$ cat src/rtl/eject_ni_rx.sv
// Local-port NI receiver: checks packet heads from the router Eject port, buffers payload
// words in a small FIFO for the core and returns credits. Optional macro: TRUST_CHECK_EN.
//
// state | meaning
// IDLE  | waiting for a packet head
// RECV  | accepted packet in progress, body/tail flits are buffered
// DROP  | rejected packet in progress, flits are discarded
module eject_ni_rx #(
  parameter logic [2:0] MY_X      = 3'd0,
  parameter logic [2:0] MY_Y      = 3'd0,
  parameter int         DEPTH     = 8,
  parameter logic [3:0] TRUST_MIN = 4'd8
) (
  input  logic         clk1,
  input  logic         reset,
  input  logic [127:0] flit_in,
  input  logic         flit_vld,
  output logic         credit,
  output logic [99:0]  pl_out,
  output logic         pl_vld,
  output logic         pl_last,
  input  logic         pl_rdy,
  output logic [7:0]   pkt_src,
  output logic         pkt_done,
  output logic         pkt_err,
  output logic [1:0]   err_code,
  output logic [3:0]   occ
);

  typedef enum logic [1:0] {IDLE, RECV, DROP} state_t;

  localparam logic [3:0] DEPTH_C = 4'(DEPTH);
  localparam logic [2:0] PTR_MAX = 3'(DEPTH - 1);

  state_t       state, state_nxt;
  logic [7:0]   cnt, cnt_nxt;
  logic [7:0]   src_nxt;
  logic [100:0] mem [DEPTH];
  logic [2:0]   rd_ptr, wr_ptr;
  logic [3:0]   owed, owed_nxt, credit_sum;
  logic         push, push_last, pop, discard, full, take;
  logic         err_nxt, credit_nxt;
  logic [1:0]   code_nxt;
  logic         dst_ok, len_ok, trust_ok;

  wire [2:0]  f_dst_x = flit_in[127:125];
  wire [2:0]  f_dst_y = flit_in[124:122];
  wire [7:0]  f_src   = flit_in[121:114];
  wire [7:0]  f_len   = flit_in[113:106];
  wire [1:0]  f_type  = flit_in[5:4];
  wire        is_head = f_type[0];
  wire        is_tail = f_type[1];

  assign dst_ok = (f_dst_x == MY_X) && (f_dst_y == MY_Y);
  assign len_ok = is_tail ? (f_len == 8'd0) : (f_len != 8'd0);
`ifdef TRUST_CHECK_EN
  assign trust_ok = (flit_in[3:0] >= TRUST_MIN);
`else
  logic trust_unused;
  assign trust_unused = ^{flit_in[3:0], TRUST_MIN};
  assign trust_ok = 1'b1;
`endif

  assign full     = (occ == DEPTH_C);
  assign take     = flit_vld & ~full;
  assign pl_vld   = (occ != 4'd0);
  assign pop      = pl_vld & pl_rdy;
  assign pl_out   = pl_vld ? mem[rd_ptr][99:0] : '0;
  assign pl_last  = pl_vld & mem[rd_ptr][100];
  assign pkt_done = pop & pl_last;

  always_comb begin
    state_nxt = state;
    cnt_nxt   = cnt;
    src_nxt   = pkt_src;
    push      = 1'b0;
    push_last = 1'b0;
    discard   = 1'b0;
    err_nxt   = 1'b0;
    code_nxt  = err_code;
    if (flit_vld && full) begin
      // Router overran our credits: drop silently except for the error report.
      err_nxt  = 1'b1;
      code_nxt = 2'b10;
    end else if (take) begin
      unique case (state)
        IDLE: begin
          if (is_head) begin
            cnt_nxt = f_len;
            if (!dst_ok) begin
              discard = 1'b1; err_nxt = 1'b1; code_nxt = 2'b01;
            end else if (!len_ok) begin
              discard = 1'b1; err_nxt = 1'b1; code_nxt = 2'b10;
            end else if (!trust_ok) begin
              discard = 1'b1; err_nxt = 1'b1; code_nxt = 2'b11;
            end else begin
              push      = 1'b1;
              push_last = is_tail;
              src_nxt   = f_src;
              if (!is_tail) state_nxt = RECV;
            end
            if (discard && !is_tail && f_len != 8'd0) state_nxt = DROP;
          end else begin
            discard = 1'b1; err_nxt = 1'b1; code_nxt = 2'b10;
          end
        end
        RECV: begin
          if (is_head) begin
            discard = 1'b1; err_nxt = 1'b1; code_nxt = 2'b10;
          end else begin
            push    = 1'b1;
            cnt_nxt = cnt - 8'd1;
            if (is_tail || cnt <= 8'd1) begin
              push_last = 1'b1;
              state_nxt = IDLE;
            end
          end
        end
        DROP: begin
          discard = 1'b1;
          cnt_nxt = cnt - 8'd1;
          if (is_tail || cnt <= 8'd1) state_nxt = IDLE;
        end
        default: state_nxt = IDLE;
      endcase
    end
  end

  // Pops and discards can coincide; surplus credits queue up and drain one per cycle.
  assign credit_sum = {3'b000, pop} + {3'b000, discard} + owed;
  assign credit_nxt = (credit_sum != 4'd0);
  assign owed_nxt   = credit_sum - {3'b000, credit_nxt};

  always_ff @(posedge clk1) begin
    if (push) mem[wr_ptr] <= {push_last, flit_in[105:6]};
  end

  always_ff @(posedge clk1) begin
    if (reset) begin
      state    <= IDLE;
      cnt      <= '0;
      rd_ptr   <= '0;
      wr_ptr   <= '0;
      occ      <= '0;
      owed     <= '0;
      credit   <= 1'b0;
      pkt_err  <= 1'b0;
      err_code <= 2'b00;
      pkt_src  <= '0;
    end else begin
      state    <= state_nxt;
      cnt      <= cnt_nxt;
      owed     <= owed_nxt;
      credit   <= credit_nxt;
      pkt_err  <= err_nxt;
      err_code <= code_nxt;
      pkt_src  <= src_nxt;
      if (push) wr_ptr <= (wr_ptr == PTR_MAX) ? 3'd0 : wr_ptr + 3'd1;
      if (pop)  rd_ptr <= (rd_ptr == PTR_MAX) ? 3'd0 : rd_ptr + 3'd1;
      if (push && !pop)      occ <= occ + 4'd1;
      else if (!push && pop) occ <= occ - 4'd1;
    end
  end

endmodule

$ cat config.mk
export PLATFORM = asap7
export DESIGN_NAME = eject_ni_rx
export DESIGN_NICKNAME = d
export VERILOG_FILES = /design/src/rtl/eject_ni_rx.sv
export SDC_FILE = /design/constraint.sdc
export NUM_CORES = 1
export LEC_CHECK = 0
export ABC_CLOCK_PERIOD_IN_PS = 430
export BUFFER_PORTS_ARGS = -buffer_cell BUFx2_ASAP7_75t_R
export CAP_MARGIN = 20
export CORE_UTILIZATION = 50
export CORNER = BC
export CTS_CLUSTER_DIAMETER = 20
export DETAILED_ROUTE_END_ITERATION = 16
export PLACE_DENSITY = 0.69
export SLEW_MARGIN = 20
export SYNTH_ARGS = -nofsm -noshare
export SYNTH_HDL_FRONTEND = slang
export SYNTH_SLANG_ARGS = --single-unit
$ cat constraint.sdc
# times in ps, capacitances in fF
create_clock -name clk1 -period 430 [get_ports clk1]
set_clock_uncertainty 10 [all_clocks]
set_input_delay 86 -clock clk1 [delete_from_list [all_inputs] [get_ports clk1]]
set_output_delay 86 -clock clk1 [all_outputs]
set_load 2 [all_outputs]
### Word level (Yosys, flattened, before mapping)

Memory sizes are Yosys's and may differ from the RTL's. A register that Yosys moved wholly into a read port is not among the register bits.
Cells that the tools add are included.

| word-level totals | value |
|---|---|
| register bits after elaboration | 36 |
| bits in latches | 0 |
| memory bits (writable) | 808 |
| ROM bits | 0 |
| memories kept | 1 |

Memories:

| memory | words | bits a word | rd ports | clocked after memory_dff | wr ports | line | text |
|---|---|---|---|---|---|---|---|
| mem | 8 | 101 | 1 | 1 | 1 | 38 | `logic [100:0] mem [DEPTH];` |

| operators by class | value |
|---|---|
| add/subtract/negate cells | 8 |
| $mul | 0 |
| divide/modulo/power cells | 0 |
| order comparisons | 1 |
| equality and inequality tests | 14 |
| shift-type cells | 0 |
| muxes and demuxes | 58 |
| bitwise logic cells | 6 |
| reduce and logical (&&, ||, !) cells | 28 |

Operators by type and width:

| operator | number |
|---|---|
| $mux 100 | 1 |
| $mux 1 | 29 |
| $mux 2 | 13 |
| $pmux 8 s3 | 1 |
| $mux 8 | 2 |
| $mux 3 | 4 |
| $ne 3x3->1 const B | 4 |
| $le 8x1->1 const B | 1 |
| $logic_not 8->1 | 1 |
| $mux 4 | 2 |
| $reduce_and 4->1 | 2 |
| $reduce_bool 4->1 | 2 |
| $reduce_bool 8->1 | 1 |
| $sub 8x1->8 const B | 1 |
| $reduce_and 7->1 | 1 |
| $add 3x1->3 const B | 2 |
| $eq 3x3->1 const B | 2 |
| $logic_and 1x1->1 | 6 |
| $logic_not 3->1 | 2 |
| $ne 2x2->1 const B | 3 |
| $pmux 1 s2 | 3 |
| $pmux 2 s3 | 1 |
| $reduce_and 6->1 | 1 |
| $reduce_bool 2->1 | 3 |
| other kinds (20) | 27 |

### Longest topological paths before layout

Gate-level depths: netlist of run 1.

| depth | value |
|---|---|
| depth in word-level cells | 16 |
| gate-level depth with buffers | 14 |

### Worst setup path before layout of run 1

No wires, ideal clock.

| path | value |
|---|---|
| path type | input to register |
| start point | input flit_in[109] |
| end point | register owed[2] |
| arrival time | 348.0 ps |
| required time | 404.9 ps |
| setup slack | 56.9 ps |
| stages | 10 |
| path through | OR4x1 -> OA21x2 -> OR4x1 -> AND3x1 -> NOR2x1 -> FAx1 -> NOR2x1 -> AND3x1 -> OA21x2 -> OA21x2 |

| on the way | value |
|---|---|
| longest elaborated chain between the ends | 16 |
| elaborated cells between the ends (all ways) | 17 |
| classes of those cells | add/sub: 3; mux: 11; reduce/logical: 3 |

RTL lines:

| what | line | text |
|---|---|---|
| start, declared | 16 | `input logic [127:0] flit_in,` |
| $reduce_bool 8->1 or $logic_not 8->1 (tied branches) | 55 | `assign len_ok = is_tail ? (f_len == 8'd0) : (f_len != 8'd0);` |
| $mux 1 (*) | 55 |  |
| $mux 1 (*) | 92 | `end else if (!len_ok) begin` |
| $mux 1 (*) | 90 | `if (!dst_ok) begin` |
| $mux 1 (*) | 88 | `if (is_head) begin` |
| $mux 1 (*) | 86 | `unique case (state)` |
| $mux 1 (*) | 85 | `end else if (take) begin` |
| $mux 1 (*) | 81 | `if (flit_vld && full) begin` |
| $mux 1 (*) | 88 |  |
| $pmux 1 s3 (*) | 86 |  |
| $mux 1 (*) | 85 |  |
| $mux 1 (*) | 81 |  |
| $add 1x1->2 (*) | 130 | `assign credit_sum = {3'b000, pop} + {3'b000, discard} + owed;` |
| $add 2x4->4 (*) | 130 |  |
| $reduce_bool 4->1 | 131 | `assign credit_nxt = (credit_sum != 4'd0);` |
| $sub 4x1->4 (*) | 132 | `assign owed_nxt = credit_sum - {3'b000, credit_nxt};` |
| end signal, assigned | 153 | `owed <= owed_nxt;` |
| end, declared | 40 | `logic [3:0] owed, owed_nxt, credit_sum;` |

Every way passes the cells marked *; elsewhere a longest branch is shown, timed or not. The select of a mux whose other input is x is not followed.
A chain may end at the register's enable or synchronous reset.

==> results of run 1 <==
report_power, final:
part / switching, uW / total (uW) / internal [uW]
Clock: 1070 / 2280 / 1220
Combinational: 1600 / 3470 / 1870
Sequential: 205 / 3590 / 3380
routing by layer:
| metal | routed length (um) | vias up | GRT usage, % | share of wire (%) |
|---|---|---|---|---|
| M7 | 0 | - | 0 | 0 |
| M1 | - | 15200 | - | - |
| M2 | 4940 | 20900 | 26.8 | 42 |
| M3 | 5410 | 1797 | 20.6 | 46 |
| M6 | 0 | 0 | 0 | 0 |
| M5 | 307 | 0 | 1.92 | 2.6 |
| M4 | 1090 | 213 | 2.41 | 9.3 |
cell families (layout without fill, tap and decap cells):
group / after synthesis / after routing / synth area share, %
AND/OR/NAND/NOR: 1611 / 1611 / 24.4
AO/OA/AOI/OAI: 1305 / 1305 / 23.1
flip-flops: 847 / 847 / 42.7
buffers and inverters: 807 / 900 / 9.56
XOR/XNOR: 7 / 7 / 0.194
adder cells (fa/ha/maj): 3 / 3 / 0.106
worst register-to-register path, stage by stage, from the launching register on:
cell,delay (ps)
DFFHQNx1,65
AND4x1,37
OA21x2,20
AND4x2,37
OA211x2,58
BUFx6f,36
NOR2x1,47
AO21x2,20
cells in the mapped netlist (2+ instances only):
cell type,n
INVx1,447
OR2x2,6
DFFHQNx1,847
AO21x2,358
AO221x1,4
AOI211x1,3
BUFx12f,34
OA211x2,424
OR4x1,8
AND4x1,6
NOR3x1,2
AND2x2,266
FAx1,3
OA21x2,32
XOR2x2,2
BUFx4f,2
BUFx2,248
NAND2x1,427
AND3x1,120
AO21x1,462
XNOR2x2,5
BUFx6f,33
AOI21x1,8
OAI21x1,8
OR3x1,207
NOR2x1,565
BUFx3,43
AO32x1,3
state kept, by name, indices dropped and copies added, names as in the netlist, named ones only:
register / cells
owed: 4
cnt: 8
rd_ptr: 3
pkt_err: 1
state: 2
pkt_src: 8
credit: 1
mem: 808
err_code: 2
wr_ptr: 3
occ: 4
worst paths after layout:
| kind | start | to | slack (ps) | depth (start not counted) |
|---|---|---|---|---|
| max | flop | pl_out[66] | 5 | 6 |
| min | flit_in[117] | pkt_src[3] | 16 | 2 |
| max reg2reg | state[0] | mem[7][36] | 95 | 7 |
| min reg2reg | mem[3][44] | mem[3][44] | 35 | 2 |
layout make-up:
cell class              count  area, um^2
inverters                 447        19.6
repair buffers            370        33.6
clock buffers              74        18.6
clock inverters             9       0.802
well taps                 313        9.13
flip-flops and latches    847         247
multi-input cells        2926         277
fillers                  5903         541
timing repair:
item                       4_1_cts  5_1_grt
gates cloned                     0        0
setup endpoints to repair       14       49
setup buffers                    1        4
resized for setup                0        6
pin swaps                        0        2
through the flow:
| stage | instance area (um^2) | cells | TNS [ps] | total power (uW) |
|---|---|---|---|---|
| after global routing | 606 | 4986 | -144 | 9610 |
| after floorplan | 579 | 4580 | 0 | 6380 |
| after global placement | 585 | 4898 | 0 | 7160 |
| after CTS | 605 | 4982 | 0 | 9380 |
| final | 606 | 4986 | 0 | 9340 |
| after detailed placement | 585 | 4898 | 0 | 7170 |
==> flow_summary.toml, run 1 <==
[status]
outcome = "finished, final reports clean"

[sta]
finalHoldViolations = 0
fin_ws_ps = 4.56
maxSlewViolCount = 0
setup_viol = 0
fmax_ghz = 2.35
min_period_ps = 425
holdWs_ps = 16.2
fin_crit_sh_pct = 98.9
max-slew-margin-rel_pct = 30.5
worst_slew_pin_slew_ps = 222

[critical_path]
path_buf_inv = 3
cp_slowest_cell = "DFFHQNx3"
cp-end-kind = "output port"
crit_family = "buffers and inverters"
start_kind = "flop"
cp.required_ps = 334
path_class = "flop to output port"
crit_arrival_ps = 329
crit_chain = "INVx4, BUFx12f, OA211x2, OR3x1, AND3x1, BUFx2"
crit_fanout = 57
cpPeakStageDelay_ps = 56

[drt]
wl_per_cell_um = 2.36
dr.pass1.iters = 4
route.detailed.drc = 0
initialDrtViolationCount = 1064
wl_mm = 11.7
antenna_left = 0
num_vias = 38100
vias_per_cell = 7.65

[placement]
globalplace.congestion = 0.545
dp_hpwl_mm = 7.16
io_buffers = 246
place_ws_ps = 60.3

[yosys]
synth_area_leaders = "DFFHQNx1, OA211x2, NOR2x1"
synth_ff_type = "DFFHQNx1"
yosysTopAreaCell = "DFFHQNx1"
synth_nets = 4715
synth_cell_types = 35
syn_avg_cell_area_um2 = 0.126
synth-seq-cells = 847
async_flop_share_pct = 0
synth-seq-area-share_pct = 42.7
synthesis.area_um2 = 579
ys_warn_count = 1
synth.top_cell.area_share_pct = 42.7
syn_inst = 4580

[clock_network]
path_clk_slew_ps = 14
cts_buffer_depth = 3
postCtsHoldBufs = 0
clk_latency_ps = 78
cts_tree = "built"
cts-htree-levels = 2
numCtsBuffers = 45
cts_sinks = 847
ctsRootBufferMaster = "BUFx8"

[global_route]
grt_max_degree = 143
grt_pass1_vias = 34100
grt_pass1_wl_mm = 18.1
grt_overflow = 0
grt_util_all_layers_pct = 10.6

[final_layout]
final_common_cell = "DFFHQNx1"
drive_gt1_share_pct = 33.4
syn_to_final_growth_pct = 4.59
nets = 4772
layout_common_cells = "DFFHQNx1, NOR2x1, AO21x1, INVx1, NAND2x1"
fin_util_pct = 52.8
diodes = 0

[power]
powerDensity_nw_per_um2 = 15400
p_leak_uw = 0.433
peakVddDrop_uv = 6040

[floorplanning]
initial_core_util_pct = 50.5
placementRows = 125
die_area_um2 = 1300
ios = 251
die_h_um = 36.0
core_area_um2 = 1150
die_w_um = 36.0

[hold_path]
hold_class = "input pin to flop"

[job]
maxCapViolations = 0
Note: power is estimated with default switching activity, not from simulation.
==> run 2: changes to the inputs <==
Settings changed: RECOVER_POWER set to 50.
==> run 2 against run 1 <==
Net effect:
- the run now ends with setup timing unresolved
- worst setup slack worse by 4.8 ps
- non-clock buffer count did not move
- register-to-register slack got worse by 58 ps
- design area down 0.39%
- combinational power barely moved
==> flow_summary.toml, run 2 (same netlist as run 1, synthesis figures left out) <==
[critical_path]
cp-end-kind = "output port"
cp.depth = 6
cpPeakStageDelay_ps = 56
path_buf_inv = 3
crit_family = "buffers and inverters"
start_kind = "flop"
crit_fanout = 57
rr_worst_depth = 7
cp.required_ps = 334
cp_slowest_cell = "DFFHQNx3"
crit_arrival_ps = 334
crit_chain = "INVx4, BUFx12f, OA211x2, OR3x1, AND3x1, BUFx2"
path_class = "flop to output port"

[status]
outcome = "finished, violations left"
violations = "setup timing"

[final_layout]
final_common_cell = "DFFHQNx1"
drive_gt1_share_pct = 33.2
nets = 4772
syn_to_final_growth_pct = 4.18
fin_util_pct = 52.6
diodes = 0
instances_no_fill = 4986
layout_common_cells = "DFFHQNx1, NOR2x1, AO21x1, INVx1, NAND2x1"
top_regs = "mem x808, cnt x8, pkt_src x8"
top_register = "mem"
fillers = 5925
largest_reg_flops = 808

[sta]
setup_viol = 1
maxSlewViolCount = 0
min_period_ps = 430
finalHoldViolations = 0
fin_ws_ps = -0.199
fin_crit_sh_pct = 100
fmax_ghz = 2.32
worst_slew_pin_slew_ps = 220
max-slew-margin-rel_pct = 31.2

[placement]
placed_cells = 4898
dp_hpwl_mm = 7.16
globalplace.congestion = 0.545
io_buffers = 246

[power]
pwr-share-seq_pct = 38.4
swShare_pct = 30.7
peakVddDrop_uv = 6030
p_sw_uw = 2870
p_leak_uw = 0.428
p_int_uw = 6470
powerDensity_nw_per_um2 = 15500
pwr-share-clk_pct = 24.5
p_comb_share_pct = 37.1

[floorplanning]
ios = 251
die_area_um2 = 1300
initial_core_util_pct = 50.5
die_h_um = 36.0
die_w_um = 36.0
placementRows = 125
core_area_um2 = 1150

[drt]
dr.pass1.iters = 4
antenna_left = 0
num_vias = 38200
route.detailed.drc = 0
initialDrtViolationCount = 1075
wl_m2_mm = 4.93
wl_m4_mm = 1.11
wl_mm = 11.8
route.m3.wl_mm = 5.41
vias_per_cell = 7.66
wl_per_cell_um = 2.36

[clock_network]
numCtsBuffers = 45
cts-htree-levels = 2
cts_buffer_depth = 3
clk_latency_ps = 79
ctsRootBufferMaster = "BUFx8"
cts_sinks = 847
path_clk_slew_ps = 16
postCtsHoldBufs = 0
cts_tree = "built"

[global_route]
grt_pass1_wl_mm = 18.1
grt_max_degree = 143
grt_pass1_vias = 34100
grt_util_all_layers_pct = 10.6
grt_overflow = 0

[job]
maxCapViolations = 0

[hold_path]
hold_depth = 2
hold_class = "input pin to flop"
==> run 2: cell count changes in the layout (fill, tap and decap cells not counted), moves of 2 or more <==
cell / delta
BUFx2: +41
AO21x2: -2
AO21x1: +2
BUFx24: -2
BUFx3: -23
BUFx6f: -16
==> run 2: cell type report <==
class | instances | area, um^2 | share of cell area [%]
tap | 313 | 9.13 | 1.51
clock inverter | 9 | 0.802 | 0.133
clock buffer | 74 | 18.6 | 3.09
timing repair buffer | 370 | 31.4 | 5.20
sequential | 847 | 247 | 41.0
multi-input combinational | 2926 | 277 | 45.9
inverter | 447 | 19.6 | 3.26
==> run 2: power by group through the flow <==
stage | combinational (uW) | clock (uW) | sequential, uW
final | 3470 | 2280 | 3590
after detailed placement | 3460 | 0 | 3700
after CTS | 3480 | 2300 | 3600
after global routing | 3630 | 2380 | 3600
after floorplan | 2710 | 0 | 3670
after global placement | 3460 | 0 | 3700
==> run 2: through the flow <==
| step | power, uW | worst slack [ps] | TNS, ps | instance area (um^2) | hold WS (ps) |
|---|---|---|---|---|---|
| after floorplan | 6380 | 56.9 | 0 | 579 | 33.6 |
| after global placement | 7160 | 62.0 | 0 | 585 | 34.5 |
| after detailed placement | 7170 | 60.3 | 0 | 585 | 34.5 |
| after CTS | 9380 | 5.72 | 0 | 605 | 5.84 |
| after global routing | 9610 | -10.1 | -144 | 603 | 6.68 |
| final | 9340 | -0.199 | -0.199 | 603 | 15.2 |
==> run 2: metal layers <==
layer	track usage (%)	up-vias	share of wire (%)
M1	-	15200	-
M2	26.8	20900	42
M3	20.6	1827	46
M4	2.41	214	9.5
M5	1.92	0	2.6
M6	0	0	0
M7	0	-	0
==> run 2: final timing paths <==
check	from	endpoint	slack, ps
max	flop	pl_out[66]	-0.2
min	flit_in[119]	pkt_src[5]	15
max reg2reg	state[0]	mem[7][36]	37
min reg2reg	mem[3][65]	mem[3][65]	35
==> run 2: what timing repair did <==
action / CTS / global route
endpoints found under the hold margin: 0 / 0
resized for setup: 0 / 6
setup buffers: 1 / 4
pin swaps: 0 / 2
setup endpoints to repair: 14 / 49
==> run 2: worst reg2reg max path: stages (launching register included) <==
cell and delay, ps:
DFFHQNx1 65, AND4x1 37, OA21x2 20, AND4x1 41, OA211x2 57, BUFx2 83
NOR2x1 53, AO21x2 22
==> run 3: changes to the inputs <==
==> constraint.sdc (replaced) <==
# times in ps, capacitances in fF
create_clock -name clk1 -period 430 [get_ports clk1]
set_clock_uncertainty 10 [all_clocks]
set_input_delay 21.5 -clock clk1 [delete_from_list [all_inputs] [get_ports clk1]]
set_output_delay 21.5 -clock clk1 [all_outputs]
set_load 2 [all_outputs]
==> run 3 against run 2 <==
Net effect:
- the run now ends clean
- clock-buffer cell count shrank 4
- maximum frequency increased by 0.10%
- power is 0.51% higher
- routed wire length up 6.5%
- critical endpoint is now pl_out[18]
==> flow_summary.toml, run 3 (same netlist as run 1, synthesis figures left out) <==
[sta]
maxSlewViolCount = 0
holdWs_ps = 5.52
worst_slew_pin_slew_ps = 279
fmax_ghz = 2.33
fin_crit_sh_pct = 99.9
setup_viol = 0
finalHoldViolations = 0
totalNegativeSetupSlack_ps = 0
min_period_ps = 430
max-slew-margin-rel_pct = 12.8
rsz0062_at_grt = "false"
fin_ws_ps = 0.240

[placement]
io_buffers = 246
dp_hpwl_mm = 7.09
globalplace.congestion = 0.536
place_ws_ps = 79.4

[clock_network]
ctsRootBufferMaster = "BUFx8"
cts_resized = 0
clk_latency_ps = 78
cts_tree = "built"
postCtsSetupBuffers = 0
numCtsBuffers = 45
cts-htree-levels = 2
postCtsHoldBufs = 691
path_clk_slew_ps = 19
cts_sinks = 847
cts_buffer_depth = 3

[power]
p_comb_share_pct = 38.4
peakVddDrop_uv = 7020
p_leak_uw = 0.459
p_sw_uw = 2890
pwr-share-seq_pct = 38.3
p_int_uw = 6490
pwr-share-clk_pct = 23.3
swShare_pct = 30.8
powerDensity_nw_per_um2 = 14400

[drt]
route.detailed.drc = 0
wl_mm = 12.5
antenna_left = 0
num_vias = 41300
wl_per_cell_um = 2.21
initialDrtViolationCount = 1069
vias_per_cell = 7.30
dr.pass1.iters = 4

[critical_path]
cp-end-kind = "output port"
path_buf_inv = 3
start_kind = "flop"
crit_chain = "INVx3, BUFx6f, OA211x2, OR3x1, AND3x1, BUFx2"
cpPeakStageDelay_ps = 63
path_class = "flop to output port"
cp_slowest_cell = "DFFHQNx3"
cp.depth = 6
crit_arrival_ps = 398
cp.required_ps = 399
r2r_setup_slack_ps = 28
rr_worst_depth = 8
crit_family = "buffers and inverters"
crit_fanout = 59

[final_layout]
final_common_cell = "BUFx2"
diodes = 0
drive_gt1_share_pct = 41.7
nets = 5452
layout_common_cells = "BUFx2, DFFHQNx1, NOR2x1, AO21x1, INVx1"
fin_util_pct = 56.7
syn_to_final_growth_pct = 12.3
top_regs = "mem x808, cnt x8, pkt_src x8"
top_register = "mem"
largest_reg_flops = 808

[floorplanning]
die_w_um = 36.0
ios = 251
initial_core_util_pct = 50.5
core_area_um2 = 1150
die_h_um = 36.0
placementRows = 125
die_area_um2 = 1300

[global_route]
grt_util_all_layers_pct = 11.3
grt_overflow = 0
grt_pass1_wl_mm = 19.5
grt_pass1_vias = 37500
grt_max_degree = 109

[hold_path]
hold_class = "input pin to flop"
hold_depth = 6

[status]
outcome = "finished, final reports clean"

[job]
maxCapViolations = 0
-- run 3: layer usage --
layer	up-vias	routed length, um	GRT usage (%)
M1	16500	-	-
M2	22500	5090	28.4
M3	2061	6020	23.0
M4	218	1170	2.05
M5	2	250	1.66
M6	0	2	0
M7	-	0	0
-- run 3: worst paths after layout --
path               startpoint         end
hold reg to reg    mem[3][15]  mem[3][15]
setup reg to reg     state[0]  mem[4][72]
hold / removal    flit_in[53]  mem[5][47]
setup / recovery         flop  pl_out[18]
-- run 3: final cells by class --
cell class	count	area, um^2
sequential	847	247
clock inverter	7	0.569
fill	5910	496
tap	313	9.13
inverter	447	19.6
clock buffer	70	17.5
multi-input combinational	2926	277
timing repair buffer	1050	79.5
-- run 3: worst reg2reg max path, delay by kind of cell, from the launching register on --
kind	cells	stage delay (ps)
AND/OR/NAND/NOR	3	189
buffers and inverters	2	52
flip-flops	1	62
AO/OA/AOI/OAI	3	79
-- run 3: through the flow --
stage               power (uW)  cells  cell area [um^2]
finish                    9390   5660               650
global route              9630   5660               650
global placement          7140   4892               583
CTS                       9380   5660               652
detailed placement        7140   4892               583
floorplan                 6380   4580               579
-- run 3: power by group through the flow --
stage / logic, uW / registers (uW) / clock network, uW
6_report: 3600 / 3600 / 2190
5_1_grt: 3730 / 3610 / 2280
4_1_cts: 3580 / 3600 / 2200
3_5_place_dp: 3440 / 3700 / 0
3_3_place_gp: 3440 / 3700 / 0
2_1_floorplan: 2710 / 3670 / 0
